==> src/rtl/polaris_bus_arbiter.sv <==
`default_nettype none
// ============================================================================
// Module   : polaris_bus_arbiter
// Purpose  : Two-master (instruction fetch / data) to single memory port
//            arbiter. Data requests win ties. The winner's request is latched
//            for the whole grant. A memory ack or a grant timeout ends the
//            cycle. A one-cycle response state then returns the captured data
//            with iack_o or dack_o.
// Revision : 1.0 - initial release
// ----------------------------------------------------------------------------
// Ports
//   clk_i, reset_i        : clock, asynchronous active-low reset
//   iadr_i, isiz_i        : fetch address / size (request when size != 0)
//   iack_o, idat_o        : fetch done, selected 32-bit instruction word
//   dadr_i .. dsigned_i   : data-side request (dcyc_i & dstb_i requests)
//   ddat_o, dack_o        : data-side read data, done
//   madr_o .. msigned_o   : memory-side request outputs
//   mdat_i, mack_i        : memory read data and acknowledge
//   berr_o                : one-cycle pulse with the ack of a timed-out cycle
// ============================================================================
module polaris_bus_arbiter #(
  parameter int TIMEOUT = 255
) (
  input  logic        clk_i,
  input  logic        reset_i,
  // instruction side
  input  logic [63:0] iadr_i,
  input  logic [1:0]  isiz_i,
  output logic        iack_o,
  output logic [31:0] idat_o,
  // data side
  input  logic [63:0] dadr_i,
  input  logic [63:0] ddat_i,
  input  logic        dwe_i,
  input  logic        dcyc_i,
  input  logic        dstb_i,
  input  logic [1:0]  dsiz_i,
  input  logic        dsigned_i,
  output logic [63:0] ddat_o,
  output logic        dack_o,
  // memory side
  output logic [63:0] madr_o,
  output logic [63:0] mdat_o,
  output logic        mwe_o,
  output logic        mcyc_o,
  output logic        mstb_o,
  output logic [1:0]  msiz_o,
  output logic        msigned_o,
  input  logic [63:0] mdat_i,
  input  logic        mack_i,
  // error
  output logic        berr_o
);

  // The counter only needs to reach TIMEOUT-1 (the last grant cycle index).
  localparam int                 c_CNT_W    = (TIMEOUT > 1) ? $clog2(TIMEOUT) : 1;
  localparam logic [c_CNT_W-1:0] c_CNT_LAST = c_CNT_W'(TIMEOUT - 1);

  typedef enum logic [1:0] {
    S_IDLE = 2'd0,
    S_IGNT = 2'd1,
    S_DGNT = 2'd2,
    S_RESP = 2'd3
  } state_t;

  state_t              r_state;
  state_t              w_next;

  logic [63:0]         r_madr;
  logic [63:0]         r_mdat;
  logic                r_mwe;
  logic                r_mcyc;
  logic                r_mstb;
  logic [1:0]          r_msiz;
  logic                r_msigned;
  logic                r_isel;     // latched fetch address bit 2
  logic [c_CNT_W-1:0]  r_cnt;
  logic [63:0]         r_cap;      // memory data captured when the cycle ends
  logic                r_tmo;      // cycle was ended by the timeout
  logic                r_iack;
  logic                r_dack;
  logic                r_berr;
  logic [31:0]         r_idat;
  logic [63:0]         r_ddat;

  logic                w_dreq;
  logic                w_ireq;
  logic                w_grant;
  logic                w_mack;
  logic                w_expire;
  logic                w_end;

  assign w_dreq   = dcyc_i & dstb_i;
  assign w_ireq   = |isiz_i;
  assign w_grant  = (r_state == S_IGNT) || (r_state == S_DGNT);
  // mack_i only counts while the bus cycle is still open in a grant state.
  assign w_mack   = w_grant & r_mcyc & mack_i;
  // An ack in the same cycle as expiry takes precedence.
  assign w_expire = (TIMEOUT != 0) && w_grant && r_mcyc && !mack_i && (r_cnt == c_CNT_LAST);
  assign w_end    = w_mack | w_expire;

  // --------------------------------------------------------------------------
  // State register
  // --------------------------------------------------------------------------
  always_ff @(posedge clk_i or negedge reset_i) begin
    if (!reset_i) begin
      r_state <= S_IDLE;
    end else begin
      r_state <= w_next;
    end
  end

  // --------------------------------------------------------------------------
  // Next state. A grant state is left one cycle after the bus cycle closes,
  // so the closing edge and the response edge are distinct.
  // --------------------------------------------------------------------------
  always_comb begin
    w_next = r_state;
    case (r_state)
      S_IDLE: begin
        if (w_dreq) begin
          w_next = S_DGNT;
        end else if (w_ireq) begin
          w_next = S_IGNT;
        end
      end
      S_IGNT, S_DGNT: begin
        if (!r_mcyc) begin
          w_next = S_RESP;
        end
      end
      S_RESP:  w_next = S_IDLE;
      default: w_next = S_IDLE;
    endcase
  end

  // --------------------------------------------------------------------------
  // Registered datapath and outputs
  // --------------------------------------------------------------------------
  always_ff @(posedge clk_i or negedge reset_i) begin
    if (!reset_i) begin
      r_madr    <= '0;
      r_mdat    <= '0;
      r_mwe     <= 1'b0;
      r_mcyc    <= 1'b0;
      r_mstb    <= 1'b0;
      r_msiz    <= '0;
      r_msigned <= 1'b0;
      r_isel    <= 1'b0;
      r_cnt     <= '0;
      r_cap     <= '0;
      r_tmo     <= 1'b0;
      r_iack    <= 1'b0;
      r_dack    <= 1'b0;
      r_berr    <= 1'b0;
      r_idat    <= '0;
      r_ddat    <= '0;
    end else begin
      // Response strobes are single-cycle by default.
      r_iack <= 1'b0;
      r_dack <= 1'b0;
      r_berr <= 1'b0;

      case (r_state)
        S_IDLE: begin
          r_cnt <= '0;
          if (w_dreq) begin
            r_madr    <= dadr_i;
            r_mdat    <= ddat_i;
            r_mwe     <= dwe_i;
            r_msiz    <= dsiz_i;
            r_msigned <= dsigned_i;
            r_mcyc    <= 1'b1;
            r_mstb    <= 1'b1;
          end else if (w_ireq) begin
            r_madr    <= iadr_i;
            r_mdat    <= '0;
            r_mwe     <= 1'b0;
            r_msiz    <= isiz_i;
            r_msigned <= 1'b0;
            r_isel    <= iadr_i[2];
            r_mcyc    <= 1'b1;
            r_mstb    <= 1'b1;
          end
        end

        S_IGNT, S_DGNT: begin
          if (r_mcyc) begin
            if (w_end) begin
              r_mcyc <= 1'b0;
              r_mstb <= 1'b0;
              r_cap  <= w_mack ? mdat_i : '1;
              r_tmo  <= ~w_mack;
            end else begin
              r_cnt <= r_cnt + c_CNT_W'(1);
            end
          end else begin
            // Bus cycle already closed: this edge enters the response state.
            r_berr <= r_tmo;
            if (r_state == S_IGNT) begin
              r_iack <= 1'b1;
              r_idat <= r_isel ? r_cap[63:32] : r_cap[31:0];
            end else begin
              r_dack <= 1'b1;
              r_ddat <= r_cap;
            end
          end
        end

        default: begin
          // S_RESP: strobes fall via the defaults above.
        end
      endcase
    end
  end

  assign madr_o    = r_madr;
  assign mdat_o    = r_mdat;
  assign mwe_o     = r_mwe;
  assign mcyc_o    = r_mcyc;
  assign mstb_o    = r_mstb;
  assign msiz_o    = r_msiz;
  assign msigned_o = r_msigned;
  assign iack_o    = r_iack;
  assign idat_o    = r_idat;
  assign dack_o    = r_dack;
  assign ddat_o    = r_ddat;
  assign berr_o    = r_berr;

endmodule
`default_nettype wire
==> config.mk <==
export PLATFORM = asap7
export DESIGN_NAME = polaris_bus_arbiter
export DESIGN_NICKNAME = d
export VERILOG_FILES = /design/src/rtl/polaris_bus_arbiter.sv
export SDC_FILE = /design/constraint.sdc
export NUM_CORES = 1
export LEC_CHECK = 0
export BUFFER_PORTS_ARGS = -buffer_cell BUFx4_ASAP7_75t_R
export CAP_MARGIN = 10
export CORE_ASPECT_RATIO = 0.75
export CORE_MARGIN = 1.5
export CORE_UTILIZATION = 50
export CORNER = BC
export DETAILED_ROUTE_END_ITERATION = 6
export GPL_ROUTABILITY_DRIVEN = 0
export HOLD_SLACK_MARGIN = 3.0
export PLACE_DENSITY = 0.75
export SYNTH_ARGS = -nofsm -noshare
export SYNTH_HDL_FRONTEND = slang
export SYNTH_SLANG_ARGS = --single-unit
==> constraint.sdc <==
# times in ps, capacitances in fF
create_clock -name clk_i -period 410 [get_ports clk_i]
set_clock_uncertainty 10 [all_clocks]
set_input_delay 61.5 -clock clk_i [delete_from_list [all_inputs] [get_ports clk_i]]
set_output_delay 61.5 -clock clk_i [all_outputs]
set_load 2 [all_outputs]
; Word-level counts from Yosys, hierarchy flattened
; Cells that the tools add are included.
[word_totals]
elab_cells = 88
out_inout_bits = 233
register_bits = 309
input_bits = 267
[classes]
mux = 34
eq_ne = 9
n_addsub = 1
n_bitwise = 8
n_reduce_logical = 19
[ops]
columns = operator, count
row1 = 64-bit two-way mux, 5
row2 = 32-bit two-way mux, 1
row3 = 1-bit two-way mux, 17
row4 = 8-bit two-way mux, 2
row5 = 8-bit one-hot mux with 2 select lines, 1
row6 = 3-bit AND reduction, 5
row7 = 2-bit two-way mux, 5
row8 = "8-bit by 1-bit adder with 8-bit output, second input constant", 1
row9 = "8-bit == test, second input constant", 1
row10 = "2-bit != test, second input constant", 4
row11 = 2-bit one-hot mux with 3 select lines, 1
row12 = 2-bit AND reduction, 3
row13 = "2-bit == test, second input constant", 2
row14 = 1-bit inverter, 4
row15 = 1-bit one-hot mux with 2 select lines, 2
row16 = 4-bit AND reduction, 1
row17 = 2-bit nonzero test, 2
row18 = 2-bit OR reduction, 2
row19 = 1-bit bitwise AND, 3
row20 = 1-bit logical AND, 3
row21 = "3-bit != test, second input constant", 1
row22 = "2-bit by 1-bit == test with 1-bit output, second input constant", 1
row23 = 2-bit zero test, 1
row24 = 1-bit zero test, 1
row25 = 2 further kinds, 2

; Logic depth before layout (Yosys ltp)
; Gate-level depths: netlist (run 1).
[depth]
depth_word = 9
ltp_mapped = 8
depth_no_buf = 5

; Worst setup path before layout (run 1)
; Ideal clock, no wire load.
[synth_timing]
path_type = reg-to-reg
start = reg r_cnt[4]
end = reg r_cap[14]
n_path_buf = 2
setup_ps = 15.5
period_less_slack_ps = 224.8
path_stages_with_launch = 8
path_slack_ps = 185.2
t_required_ps = 384.5
arrival_ps = 199.3
cell_sequence = DFFASRHQNx1 -> OR4x1 -> OR5x1 -> OR3x1 -> AND2x4 -> BUFx12f -> BUFx12f -> AOI22x1
[synth_via]
elab_chain_len = 4
[synth_rtl]
columns = element, line_no
row1 = from (decl), 77  ; logic [c_CNT_W-1:0] r_cnt;
row2 = from (signal assigned), 195  ; r_cnt <= r_cnt + c_CNT_W'(1);
row3 = 8-bit == test, 99  ; assign w_expire = (TIMEOUT != 0) && w_grant && r_mcyc && !mack_i && (r_cnt == c_CNT_LAST);
row4 = 1-bit logical AND, 99
row5 = 1-bit bitwise OR, 100  ; assign w_end = w_mack | w_expire;
row6 = 3-bit AND reduction (no line), -
row7 = to (signal assigned), 192  ; r_cap <= w_mack ? mdat_i : '1;
row8 = to (decl), 78  ; logic [63:0] r_cap;
; No other way between the ends.
; A chain may end at the register's enable or synchronous reset.

; Worst setup path after layout (run 1)
[layout_timing]
start = reg r_cnt[3]
end = reg r_cap[20]
; The elaborated chain is that of the path after synthesis.

==> results.txt, run 1 <==
The ratio of cells with drive above 1 in the final layout is 41.1%. The largest net degree at the start of global routing is 82. The global routing stage identified its most utilized layer as M2. The normalized max-slew margin came out at 40.5%.

Dividing the detail-routed wire length by the instance count gives 2.39 um. The die area came out at 555 um2. After technology mapping, the gate count stands at 1431.

In the global route stage, M4 resource usage came out at 4.77%. The M2 layer wirelength in the final routing is 1800 um. The critical path arrival came out at 331 ps.

Leaving out fill and tap cells, the most frequent cells in the layout are BUFx4_ASAP7_75t_R (498), DFFASRHQNx1_ASAP7_75t_R (309), TIEHIx1_ASAP7_75t_R (309). For this run, the number of Yosys warnings is 1. The finished cells cover 288 um2.

The H-tree depth is 1. The buffers inserted during post-CTS setup optimization came out at 0. The detailed-routed wire length on M4 is 757 um. The number of failing hold endpoints at the final stage is 0.

The floorplan row count came out at 65. In this run the vertical extent of the chip is 20.8 um. For the pin with the worst max-slew slack, the measured transition is 190 ps. After detailed routing, the number of remaining DRC violations is 0. The run finished with clean final reports. The fraction of the mapped netlist area in adder cells is 0.0623%. The core region is 415 um2. Yosys attributes the largest share of cell area to DFFASRHQNx1_ASAP7_75t_R (56%), OA21x2_ASAP7_75t_R (8.1%), INVx1_ASAP7_75t_R (6.4%), AOI22x1_ASAP7_75t_R (4.4%), AO21x1_ASAP7_75t_R (4.3%).

STA classifies the critical path startpoint as a flip-flop. Power spread over the standard cell area amounts to 21100 nW/um2. Prior to clock tree synthesis, the placed netlist has a worst setup slack of 131 ps. In this run the cell area of the synthesized design comes to 211 um2. The first TritonRoute pass finished after 4 iterations. For this configuration, the core starts out at a cell density of 50.8%. Setup repair after global routing left no endpoint under its margin. The worst path needs 293 ps of the cycle, external delays included. The maximum fanout encountered on the critical timing path came out at 65. Of the total synthesized cell area, the portion taken by XOR and XNOR cells is 0.152%.

The reported max-cap violation count came out at 0. The total overflow reported by the global router is 0. The area share of the largest cell type after synthesis is 55.6%. Synthesis instantiated 32 different standard cells from the library. The simple-gate share of the synthesized area is 12.4%. The number of clock sinks is 309. The clock buffer count from CTS came out at 17. TritonCTS built the clock tree. The count of nets left with antenna violations after detail routing came out at 0. The M3 wire length is 2750 um.

Timing would allow up to 3410 MHz. The buffer depth of the longest clock path is 3. The number of violations reported at the end of detailed-routing iteration 0 is 456. The setup path with the least slack is of type flip-flop to flip-flop. The dominant combinational cell family by area after synthesis is compound AO/OA/AOI/OAI gates. The total of flip-flops plus latches after synthesis came out at 309.

The final net count is 2564. IR analysis of the VDD net gives a maximum drop of 0.00761 V. After clock tree synthesis, the clock-pin slew on the worst setup and hold paths is 16 ps. The global-route wire length before repair is 8610 um. For the final routed database, the setup TNS stands at 0 ps. STA classifies the critical path endpoint as a flip-flop. The register-to-register setup slack is 117 ps. Averaged over all synthesized cells, the footprint is 0.147 um2. The total count of max-transition violations in the final report is 0. The detailed-route wire length is 5820 um.

The worst hold path belongs to the class input pin to flip-flop. The worst path setup slack after routing came out at 117 ps. The via count of the first global-routing pass came out at 15400. Pin placement for this block handled 500 I/O pins.

The most used flip-flop cell after synthesis is DFFASRHQNx1_ASAP7_75t_R. The number of failing setup endpoints in the final timing report came out at 0. The number of I/O port buffers came out at 499. The tree is rooted in a BUFx8_ASAP7_75t_R. In this run the horizontal extent of the chip is 26.7 um. The required time reported for the critical path endpoint came out at 447 ps. Summed over all nets, the half-perimeter wirelength after detailed placement is 4260 um. DFFASRHQNx1_ASAP7_75t_R takes more of the synthesized area than any other cell. The share of the core filled with cells in the final layout came out at 69.5%.

The commonest non-fill, non-tap cell in the layout is BUFx4_ASAP7_75t_R. The routing usage on M2 is 25.8%. The global routing usage summed across all routing layers came out at 12.2%. The instance area at placement came out at 273 um2.

The M3 track demand over resource is 24.2%. The part of the cycle the worst path needs came out at 71.5%. The synthesized-area fraction occupied by ao, oa, aoi and oai cells came out at 21.3%. The repair_antennas step left the layout with diodes totalling 0. The vias per cell is 6.87. The static power due to leakage is 152 nW.

Summing over every cut layer, the via total after detailed routing is 16700. The insertion delay of the later-clocked pin in the worst-skew pair came out at 69 ps. The post-synthesis async set-or-reset flop share came out at 100%.

The area growth from synthesis to layout is 36.9%. Sequential cells were found to cover 55.6% of the synthesized design area.
[cell families after synthesis]
group | Yosys count
AO/OA/AOI/OAI | 414
buffers and inverters | 408
flip-flops | 309
AND/OR/NAND/NOR | 296
XOR/XNOR | 2
adder cells (fa/ha/maj) | 1
other | 1
[synth_stat cells (all sizes together) (5+ instances only)]
| cell | n |
|---|---|
| AND2 | 36 |
| AND3 | 72 |
| AO21 | 104 |
| AO32 | 66 |
| AOI22 | 64 |
| BUF | 101 |
| DFFASRHQN | 309 |
| INV | 307 |
| NAND2 | 105 |
| OA21 | 167 |
| OAI21 | 5 |
| OR2 | 67 |
| OR3 | 5 |
[routing by layer]
layer / part of all wire, % / up-vias
M5: 8.7 / 18
M3: 47 / 1389
M7: 0.017 / -
M1: - / 6023
M6: 0 / 18
M2: 31 / 8892
M4: 13 / 393
[worst max-delay path, cell delays in order (launching register included)]
cell	delay (ps)
DFFASRHQNx1_ASAP7_75t_R	60
OR4x1_ASAP7_75t_R	32
OR5x1_ASAP7_75t_R	36
OR3x1_ASAP7_75t_R	27
AND2x4_ASAP7_75t_R	43
AOI22x1_ASAP7_75t_R	29
[final timing paths]
check	from	end	cells after the start
setup / recovery	r_cnt[3]$_DFFE_PN0P_	r_cap[20]$_DFFE_PN0P_	5
setup reg to reg	r_cnt[3]$_DFFE_PN0P_	r_cap[20]$_DFFE_PN0P_	5
max in group asynchronous	reset_i	ddat_o[18]$_DFFE_PN0P_	4
min in group asynchronous	reset_i	r_cap[5]$_DFFE_PN0P_	3
hold reg to reg	r_tmo$_DFFE_PN0P_	r_tmo$_DFFE_PN0P_	1
hold / removal	mdat_i[62]	r_cap[62]$_DFFE_PN0P_	3
[repair_timing]
item	CTS	global route
gates resized for setup	0	0
hold buffers	94	25
hold endpoints to repair	141	25
[through the flow]
step / cells / power, mW / hold slack, ps
2_1_floorplan: 1739 / 4.22 / 28.3
3_3_place_gp: 2289 / 5.21 / 30.3
3_5_place_dp: 2289 / 5.24 / 29.9
4_1_cts: 2412 / 6.09 / 3.09
5_1_grt: 2437 / 6.26 / 3.05
6_report: 2437 / 6.08 / 4.04
[where the power goes]
| part | switching (mW) | leakage (nW) | internal [mW] |
|---|---|---|---|
| clock | 0.399 | 6.59 | 0.437 |
| combinational | 1.44 | 108 | 1.59 |
| sequential | 0.282 | 36.8 | 1.93 |
| total | 2.12 | 152 | 3.95 |
[registers in the layout (all words and copies together) (netlist names)]
register	cells
madr_o	64
mcyc_o	1
mwe_o	1
iack_o	1
idat_o	32
mstb_o	1
r_cnt	8
berr_o	1
dack_o	1
msiz_o	2
r_isel	1
r_cap	64
r_tmo	1
msigned_o	1
r_state	2
mdat_o	64
ddat_o	64
[final cells by class]
cell class | count | area [um2]
fillers | 2134 | 127
flip-flops and latches | 309 | 117
multi-input cells | 713 | 71.6
repair buffers | 640 | 62.0
tie cells | 309 | 13.5
inverters | 307 | 13.4
clock buffers | 25 | 6.33
well taps | 130 | 3.79
clock inverters | 4 | 0.656
Power figures use the tool's default switching activity.
==> inputs of run 2 (changes only) <==
==> constraint.sdc (replaced) <==
# times in ps, capacitances in fF
create_clock -name clk_i -period 310 [get_ports clk_i]
set_clock_uncertainty 10 [all_clocks]
set_input_delay 46.5 -clock clk_i [delete_from_list [all_inputs] [get_ports clk_i]]
set_output_delay 46.5 -clock clk_i [all_outputs]
set_load 2 [all_outputs]
==> results.txt, run 2 (synthesized netlist as in run 1, its figures left out) <==
The DRC violation count after routing came out at 0 (unchanged). The internal power consumption is 5.29 mW (was 3.95 mW). The TritonCTS clock tree is built (unchanged).

The final net count came out at 2718 (was 2564). The clock-pin slew on the worst setup and hold paths is 15 ps (was 16 ps). The insertion delay of the later-clocked pin in the worst-skew pair is 66 ps (was 69 ps). The power per cell area is 27000 nW/um2 (was 21100 nW/um2). The part of the cycle the worst path needs came to 90.7% (was 71.5%). The clock buffer count from CTS is 17 (unchanged). The die span in y came out at 20.8 um (unchanged). The minimum period implied by the final worst setup slack came out at 281 ps (was 293 ps). The number of top-level pins is 500 (unchanged). The switching fraction of total power came out at 35.0% (was 34.9%). The total negative slack is 0 ps (unchanged).

The reported max-cap violation count came out at 0 (unchanged). The x dimension of the die came to 26.7 um (unchanged). The core area came out at 415 um2 (unchanged). Status: complete, no violations (unchanged). The buffers inserted during post-CTS setup optimization came to 0 (unchanged). The required time reported for the critical path endpoint came to 348 ps (was 447 ps).

The commonest non-fill, non-tap cell in the layout is BUFx4_ASAP7_75t_R (unchanged). The final cell count without fillers came to 2590 (was 2437). The maximum fanout encountered on the critical timing path came to 71 (was 65). The final hold slack is 7.27 ps (was 4.04 ps). RSZ-0062 raised after global routing: no (unchanged).

The largest net degree at the start of global routing came out at 72 (was 82). The delay of the slowest cell on the worst path came to 70 ps (was 60 ps). The number of violations reported at the end of detailed-routing iteration 0 is 460 (was 456). The combinational power share came out at 50.4% (was 49.8%). The element type at the critical path start is a flip-flop (unchanged). The routed length per placed instance is 2.32 um (was 2.39 um). The endpoint class of the critical path is a flip-flop (unchanged). The placed wire-length estimate came to 4290 um (was 4260 um). The launching instance or port of the critical path is r_state[1]$_DFFE_PN0P_ (was r_cnt[3]$_DFFE_PN0P_). The end of the worst register-to-register path was mdat_o[24]$_DFFE_PN0P_ (was r_cap[20]$_DFFE_PN0P_). The global routing usage summed across all routing layers is 12.7% (was 12.2%). The vias per cell is 6.79 (was 6.87).

The startpoint of the worst hold path is isiz_i[0] (was mdat_i[62]). The number of antenna cells inserted is 0 (unchanged). The floorplan row count is 65 (unchanged). The portion of total power attributed to sequential cells was 36.0% (was 36.4%). The detailed-routing iteration count for the pre-antenna-repair pass was 4 (unchanged). The H-tree depth was 1 (unchanged). The count of nets left with antenna violations after detail routing came to 0 (unchanged).

The count of placed standard cells including taps came to 2297 (was 2289). The register-to-register setup slack was 29 ps (was 117 ps). The worst min-delay path class is input pin to flip-flop (unchanged). The net switching power of the design is 2.85 mW (was 2.12 mW).

The ratio of cells with drive above 1 in the final layout came to 44.8% (was 41.1%). The critical path arrival is 320 ps (was 331 ps). The via count of the first global-routing pass is 16400 (was 15400). The slowest library cell on the worst path is DFFASRHQNx1_ASAP7_75t_R (unchanged). The maximum vdd drop was 0.00779 V (was 0.00761 V). The category of the critical setup timing path is flip-flop to flip-flop (unchanged). The maximum achievable frequency was 3560 MHz (was 3410 MHz).

The launch point of the worst reg-to-reg path is r_state[1]$_DFFE_PN0P_ (was r_cnt[3]$_DFFE_PN0P_). Top library cells by usage in the layout, fill and taps aside: BUFx4_ASAP7_75t_R (498), DFFASRHQNx1_ASAP7_75t_R (309), TIEHIx1_ASAP7_75t_R (309) (unchanged). The count of cells along the worst register-to-register path is 4 (was 5). Cell breakdown of the critical path: NAND2x1 > AO21x2 > BUFx24 > AO32x1 (was OR4x1 > OR5x1 > OR3x1 > AND2x4 > AOI22x1). The detailed-route wire length is 6010 um (was 5820 um).

The area growth from synthesis to final layout is 42.7% (was 36.9%). The total overflow reported by the global router is 0 (unchanged). The starting density of the core is 50.8% (unchanged). The number of failing hold endpoints at the final stage is 0 (unchanged). The number of failing setup endpoints in the final timing report is 0 (unchanged). The worst min-delay path endpoint is mcyc_o$_DFFE_PN0P_ (was r_cap[62]$_DFFE_PN0P_). The number of I/O port buffers came out at 499 (unchanged). The global-route wire length before repair is 9000 um (was 8610 um). The total number of vias was 17600 (was 16700). The total count of max-transition violations in the final report is 0 (unchanged).

The normalized max-slew margin is 22.7% (was 40.5%). The die area is 555 um2 (unchanged). The instance area at placement is 275 um2 (was 273 um2). The buffer depth of the longest clock path came to 3 (unchanged). The number of cells traversed by the worst hold path came to 4 (was 3). The total of cells resized after clock tree synthesis is 0 (unchanged). The measured slew at the worst slew-check pin is 247 ps (was 190 ps). The root buffer cell was BUFx8_ASAP7_75t_R (unchanged). The design area is 301 um2 (was 288 um2).

The number of clock sinks is 309 (unchanged). The static power due to leakage is 161 nW (was 152 nW). The clock power share is 13.6% (was 13.8%).
## run 2: cell types whose count changed in the layout (fill, tap and decap cells not counted), sizes merged
cell / before / now
BUF: 665 / 818
## run 2: power by group through the flow
stage          registers, mW  clock network, mW  logic [mW]
2_1_floorplan           2.90                  0        2.68
3_3_place_gp            2.96                  0        3.97
3_5_place_dp            2.96                  0        4.00
4_1_cts                 2.93               1.11        4.09
5_1_grt                 2.96               1.15        4.26
6_report                2.93               1.11        4.10
## run 2: area by class of cell
type,instances,area [um2]
clock buffers,24,6.31
well taps,130,3.79
multi-input cells,713,71.6
inverters,307,13.4
clock inverters,4,0.569
repair buffers,794,74.4
tie cells,309,13.5
flip-flops and latches,309,117
fillers,1977,114
## run 2: per-layer routing
layer | track usage (%) | part of all wire [%] | wire length (um) | vias to the layer above
M2 | 26.3 | 31 | 1850 | 9343
M3 | 25.7 | 48 | 2880 | 1475
M1 | - | - | - | 6330
M5 | 5.44 | 8.4 | 505 | 4
M4 | 5.03 | 13 | 781 | 443
M6 | 0 | 0 | 0 | 4
M7 | 0 | 0 | 0 | -
## run 2: worst max-delay path by stage
stage	to	slack (ps)
final	mdat_o[24]$_DFFE_PN0P_	29
after global routing	mdat_o[24]$_DFFE_PN0P_	28
after CTS	r_cap[25]$_DFFE_PN0P_	45
after detailed placement	r_cap[39]$_DFFE_PN0P_	53
after global placement	r_cap[57]$_DFFE_PN0P_	53
after floorplan	r_cap[14]$_DFFE_PN0P_	85
## run 2: critical path, delay by kind of cell (launching register included)
family / cells / cell delay [ps]
simple gates: 1 / 40
buf+inv: 1 / 33
compound gates: 2 / 78
flops: 1 / 70
## run 2: timing repair
| item | in CTS | in global routing |
|---|---|---|
| hold buffers | 264 | 1 |
| hold endpoints to repair | 197 | 1 |
| setup endpoints to repair | 0 | 0 |
## run 2: per-stage QoR
| stage | power, mW | util (%) | worst slack, ps |
|---|---|---|---|
| 5_1_grt | 8.37 | 72.5 | 28.2 |
| 3_5_place_dp | 6.97 | 66.1 | 52.8 |
| 2_1_floorplan | 5.58 | - | 85.2 |
| 4_1_cts | 8.13 | 72.4 | 45.3 |
| 3_3_place_gp | 6.93 | 66.1 | 53.1 |
| 6_report | 8.13 | 72.5 | 28.7 |
